==> src/rtl/int_priority_arbiter.sv <==
// Three-source nested interrupt arbiter with EPC stack; take/return outputs are registered, one cycle after the deciding edge.
// No backpressure: req is a level held by the source until the one-hot clr pulse acknowledges it.
module int_priority_arbiter #(
  parameter logic [31:0] VectorBase  = 32'h0000_0800,
  parameter int unsigned NrOfSources = 3
) (
  input  logic                   Clock,
  input  logic                   Reset,
  input  logic [NrOfSources-1:0] req,
  input  logic [NrOfSources-1:0] mask,
  input  logic                   ie,
  input  logic                   instr_done,
  input  logic                   eret,
  input  logic [31:0]            pc_next,
  output logic                   int_take,
  output logic [31:0]            vector,
  output logic [NrOfSources-1:0] clr,
  output logic                   int_ret,
  output logic [31:0]            epc,
  output logic [NrOfSources-1:0] in_service,
  output logic [1:0]             depth,
  output logic                   eret_err
);

  typedef enum logic {
    RUN   = 1'b0,
    ENTER = 1'b1
  } state_e;

  state_e                 state_q;
  state_e                 state_d;
  logic [1:0]             cur_prio;
  logic [NrOfSources-1:0] pend;
  logic [NrOfSources-1:0] eligible;
  logic [NrOfSources-1:0] top_service;
  logic [NrOfSources-1:0] win_onehot;
  logic [1:0]             win_idx;
  logic                   take;
  logic                   ret_ok;
  logic                   ret_err;
  logic [31:0]            stack_q [3];

  // Source i may preempt only when its level (i+1) exceeds the running priority.
  always_comb begin
    cur_prio    = 2'd0;
    top_service = '0;
    if (in_service[2]) begin
      cur_prio    = 2'd3;
      top_service = 3'b100;
    end else if (in_service[1]) begin
      cur_prio    = 2'd2;
      top_service = 3'b010;
    end else if (in_service[0]) begin
      cur_prio    = 2'd1;
      top_service = 3'b001;
    end

    pend        = req & mask & ~in_service;
    eligible[0] = pend[0] & (cur_prio == 2'd0);
    eligible[1] = pend[1] & (cur_prio <= 2'd1);
    eligible[2] = pend[2] & (cur_prio <= 2'd2);

    win_idx    = 2'd0;
    win_onehot = 3'b001;
    if (eligible[2]) begin
      win_idx    = 2'd2;
      win_onehot = 3'b100;
    end else if (eligible[1]) begin
      win_idx    = 2'd1;
      win_onehot = 3'b010;
    end
  end

  // eret has precedence over a take; both are only considered in RUN.
  always_comb begin
    state_d = state_q;
    take    = 1'b0;
    ret_ok  = 1'b0;
    ret_err = 1'b0;
    case (state_q)
      RUN: begin
        if (eret) begin
          ret_ok  = (depth != 2'd0);
          ret_err = (depth == 2'd0);
        end else if (ie && instr_done && (|eligible)) begin
          take    = 1'b1;
          state_d = ENTER;
        end
      end
      ENTER: state_d = RUN;
      default: state_d = RUN;
    endcase
  end

  always_ff @(posedge Clock or posedge Reset) begin
    if (Reset) begin
      state_q <= RUN;
    end else begin
      state_q <= state_d;
    end
  end

  always_ff @(posedge Clock or posedge Reset) begin
    if (Reset) begin
      int_take   <= 1'b0;
      clr        <= '0;
      vector     <= '0;
      int_ret    <= 1'b0;
      epc        <= '0;
      in_service <= '0;
      depth      <= 2'd0;
      eret_err   <= 1'b0;
      for (int i = 0; i < 3; i++) begin
        stack_q[i] <= '0;
      end
    end else begin
      int_take <= take;
      clr      <= take ? win_onehot : '0;
      vector   <= take ? (VectorBase + {26'd0, win_idx, 4'd0}) : '0;
      int_ret  <= ret_ok;
      epc      <= ret_ok ? stack_q[depth - 2'd1] : '0;

      if (take) begin
        stack_q[depth] <= pc_next;
        depth          <= depth + 2'd1;
        in_service     <= in_service | win_onehot;
      end else if (ret_ok) begin
        depth      <= depth - 2'd1;
        in_service <= in_service & ~top_service;
      end

      if (ret_err) begin
        eret_err <= 1'b1;
      end
    end
  end

endmodule

==> config.mk <==
export PLATFORM = ihp-sg13g2
export DESIGN_NAME = int_priority_arbiter
export DESIGN_NICKNAME = d
export VERILOG_FILES = /design/src/rtl/int_priority_arbiter.sv
export SDC_FILE = /design/constraint.sdc
export NUM_CORES = 1
export LEC_CHECK = 0
export ABC_CLOCK_PERIOD_IN_PS = 3750
export BUFFER_PORTS_ARGS = -buffer_cell sg13g2_buf_4
export CAP_MARGIN = 25
export CORE_MARGIN = 20
export CORE_UTILIZATION = 35
export DETAILED_ROUTE_END_ITERATION = 6
export PLACE_DENSITY_LB_ADDON = 0.12
export SYNTH_ARGS = -nofsm -noshare
export SYNTH_HDL_FRONTEND = slang
export SYNTH_SLANG_ARGS = --single-unit
==> constraint.sdc <==
create_clock -name Clock -period 3.75 [get_ports Clock]
set_input_delay 0.375 -clock Clock [delete_from_list [all_inputs] [get_ports Clock]]
set_output_delay 0.375 -clock Clock [all_outputs]
set_load 0.01 [all_outputs]
==> metrics <==
status finished, violations left; violated checks max-fanout violations; Total Routing Usage GR 0.0593; post-detailed-placement half-perimeter wirelength 15000 um; Cells after Synth 433; cell area after placement between 10000 and 15000 sq um; via density per instance between 5 and 6; most common cell in the synthesized netlist dfrbpq_1; Row Count 45; final hold vios 0; flip-flop and latch count after synthesis between 100 and 150; Pre-Repair DR Iteration Count 4; pins over their slew limit 0; Worst Hold Class input pin to register; number of setup violations in the final report 0; layout overhead on the synthesized area 26.9%; unique cell type count in the Yosys netlist 24; maximum net fanout on the critical path 8; RSZ-0062 raised after global routing no; leading register cell type out of synthesis dfrbpq_1; clock share of power 0.394; Critical Path End Type register; count of input and output buffers 88; worst vdd ir around 2.5 mV; Diodes inserted 0; Post-CTS Setup Bufs 0; via count approximately 3600; Synth warnings 1; Clock Latency Late Sink 0.36 ns; number of clock buffers inserted by TritonCTS 49; arrival time worst endpoint 2.04 ns; actual transition at the worst max-transition pin 0.293 ns; gp weighted congestion 0.507; fraction of the cycle the final worst path needs 0.479; Synth Cell Area approximately 11000 sq um; mean instance size in the synthesized netlist 24.7 sq um; Setup WS post-layout 1.95 ns; vias in the first global route 4200; Crit Path Class register to register; pin count of the biggest net entering global routing 17; TritonCTS clock tree done; post-layout instance area approximately 14000 sq um; worst clock skew on the final layout around 0.0044 ns; I/O pin total 118; number of max-fanout violations in the final report 1; P_sw 0.746 mW; DR DRC count 0; Internal Power 3.82 mW; chip height 215 um; proportion of power drawn by combinational gates 0.082; global-route wire length before repair slightly above 30000 um; pre-CTS setup slack 1.72 ns; number of antenna violations at the first check in global routing 0; highest attainable clock frequency between 0.5 and 0.6 GHz; starting utilization of the core area 0.361; number of max-cap violations 0; n_taps 0; Critical Path, Cell by Cell nor2_2 -> nand4_1 -> a21oi_2 -> and2_1 -> buf_1 -> buf_1 -> mux2_1; relative max-transition margin 0.883; clock transition time at the flip-flop clock pins of the worst setup and hold paths 0.02 ns; number of buffers inserted by hold repair at cts 0; clock root buffer master buf_8; cell with the largest stage delay on the worst path buf_1; CTS resizes 0; remaining antenna violation count after routing 0; CTS sink cnt 139; switch share 0.163; endpoint required time on the critical path 3.99 ns; cell leakage power 1110 nW; starting DRC count in detailed routing around 120; cell mode on critical path buf_1; sequential cell area fraction in the yosys report 0.637; area fraction of the dominant cell type after synthesis 0.637; fin nets 640; die width 215 um; fill cell count about 1700; post-DR wirelength/cell 33.6 um; sequential share of power 0.523; minimum clock period after layout roughly 1.8 ns; total buffers and inverters traversed by the critical path 2; wire length after detailed routing between 20000 and 25000 um; startpoint kind of the worst setup timing path register; top cell types by occurrence after synthesis dfrbpq_1, mux2_1, buf_1; Top Family by Delay on Critical Path buffers and inverters; total global routing overflow 0; power density cells approximately 340 nW/um^2; H-tree lvl count 5; highest cell delay on the worst timing path 0.28 ns; ratio of cells with drive above 1 in the final layout 0.238; floorplan die area about 46000 sq um; final sum of negative setup slack 0 ns; cell taking the most area after synthesis dfrbpq_1; buffers from clock root to sink, at most 3; cell types occupying the most area after synthesis dfrbpq_1, mux2_1, a22oi_1; core area 29600 sq um
==> path summary, 6_finish.rpt <==
kind,startpoint,to,slack [ns],depth (start not counted)
max in group asynchronous,Reset,eret_err,2.44,6
hold reg to reg,eret_err,eret_err,0.29,1
min in group asynchronous,Reset,stack_q[17],0.36,2
hold / removal,ie,vector[4],0.19,3
setup reg to reg,vector[11],stack_q[49],1.95,7
setup / recovery,vector[11],stack_q[49],1.95,7
==> worst min-delay path, stage by stage <==
cell	delay, ns
buf_4	0.06
nand4_1	0.05
nor2_1	0.04
==> cells in the final DEF, fill, tap and decap left out <==
master	Yosys	routed
dfrbpq_1	139	139
mux2_1	126	126
buf_4	1	88
buf_1	48	54
nor2_1	39	39
a22oi_1	34	34
buf_8	9	33
tielo	1	29
inv_1	6	17
buf_16	0	16
o21ai_1	5	5
nand2_1	4	4
and2_1	3	3
nor2b_1	2	2
nand3b_1	2	2
nand2b_1	2	2
nand4_1	2	2
nand2_2	2	2
mux2_2	2	2
nor2_2	1	1
a21oi_2	1	1
or3_1	1	1
a21o_1	1	1
xnor2_1	1	1
a21oi_1	1	1
buf_2	0	1
==> through the flow <==
step,instances,utilization,hold slack [ns],power (mW)
2_1_floorplan,461,-,0.291,2.67
3_3_place_gp,546,0.405,0.288,2.78
3_5_place_dp,546,0.405,0.289,2.79
4_1_cts,606,0.457,0.167,4.60
5_1_grt,606,0.457,0.177,4.72
6_report,606,0.457,0.193,4.57
==> area by class of cell <==
type                    instances  area (sq um)  share of cell area
flip-flops and latches        139          6810               0.502
repair buffers                143          1680               0.124
tie cells                      29           210              0.0155
multi-input cells             229          3260               0.241
inverters                       6          32.7             0.00241
clock buffers                  49          1500               0.111
clock inverters                11          59.9             0.00442
==> sequential cells by signal, summed over array words and instances (netlist names) <==
name and count:
stack_q 96, vector 3, eret_err 1, depth 2
clr 1, epc 32, in_service 3, int_ret 1
==> power by group through the flow <==
stage	logic, mW	clock network [mW]	registers [mW]
3_3_place_gp	0.374	0	2.40
2_1_floorplan	0.269	0	2.40
6_report	0.376	1.80	2.39
3_5_place_dp	0.375	0	2.41
5_1_grt	0.410	1.90	2.41
4_1_cts	0.378	1.83	2.39
==> logic make-up (layout without fill, tap and decap cells) <==
| kind of cell | Yosys count | in the layout | synth area share |
|---|---|---|---|
| DFF | 139 | 139 | 0.637 |
| AOI/OAI and AO/OA | 42 | 42 | 0.0422 |
| xor gates and xnor gates | 1 | 1 | 0.00136 |
| muxes | 128 | 128 | 0.218 |
| buffers and inverters | 64 | 209 | 0.0569 |
| and+or+nand+nor | 58 | 58 | 0.0438 |
| other | 1 | 29 | 0.000679 |
==> per-layer routing <==
layer   global-route usage  wire length, um
Metal2               0.142            11000
Metal3               0.100             9260
Metal4                   0              100
Metal5                   0                0
(Power assumes the default switching activity.)
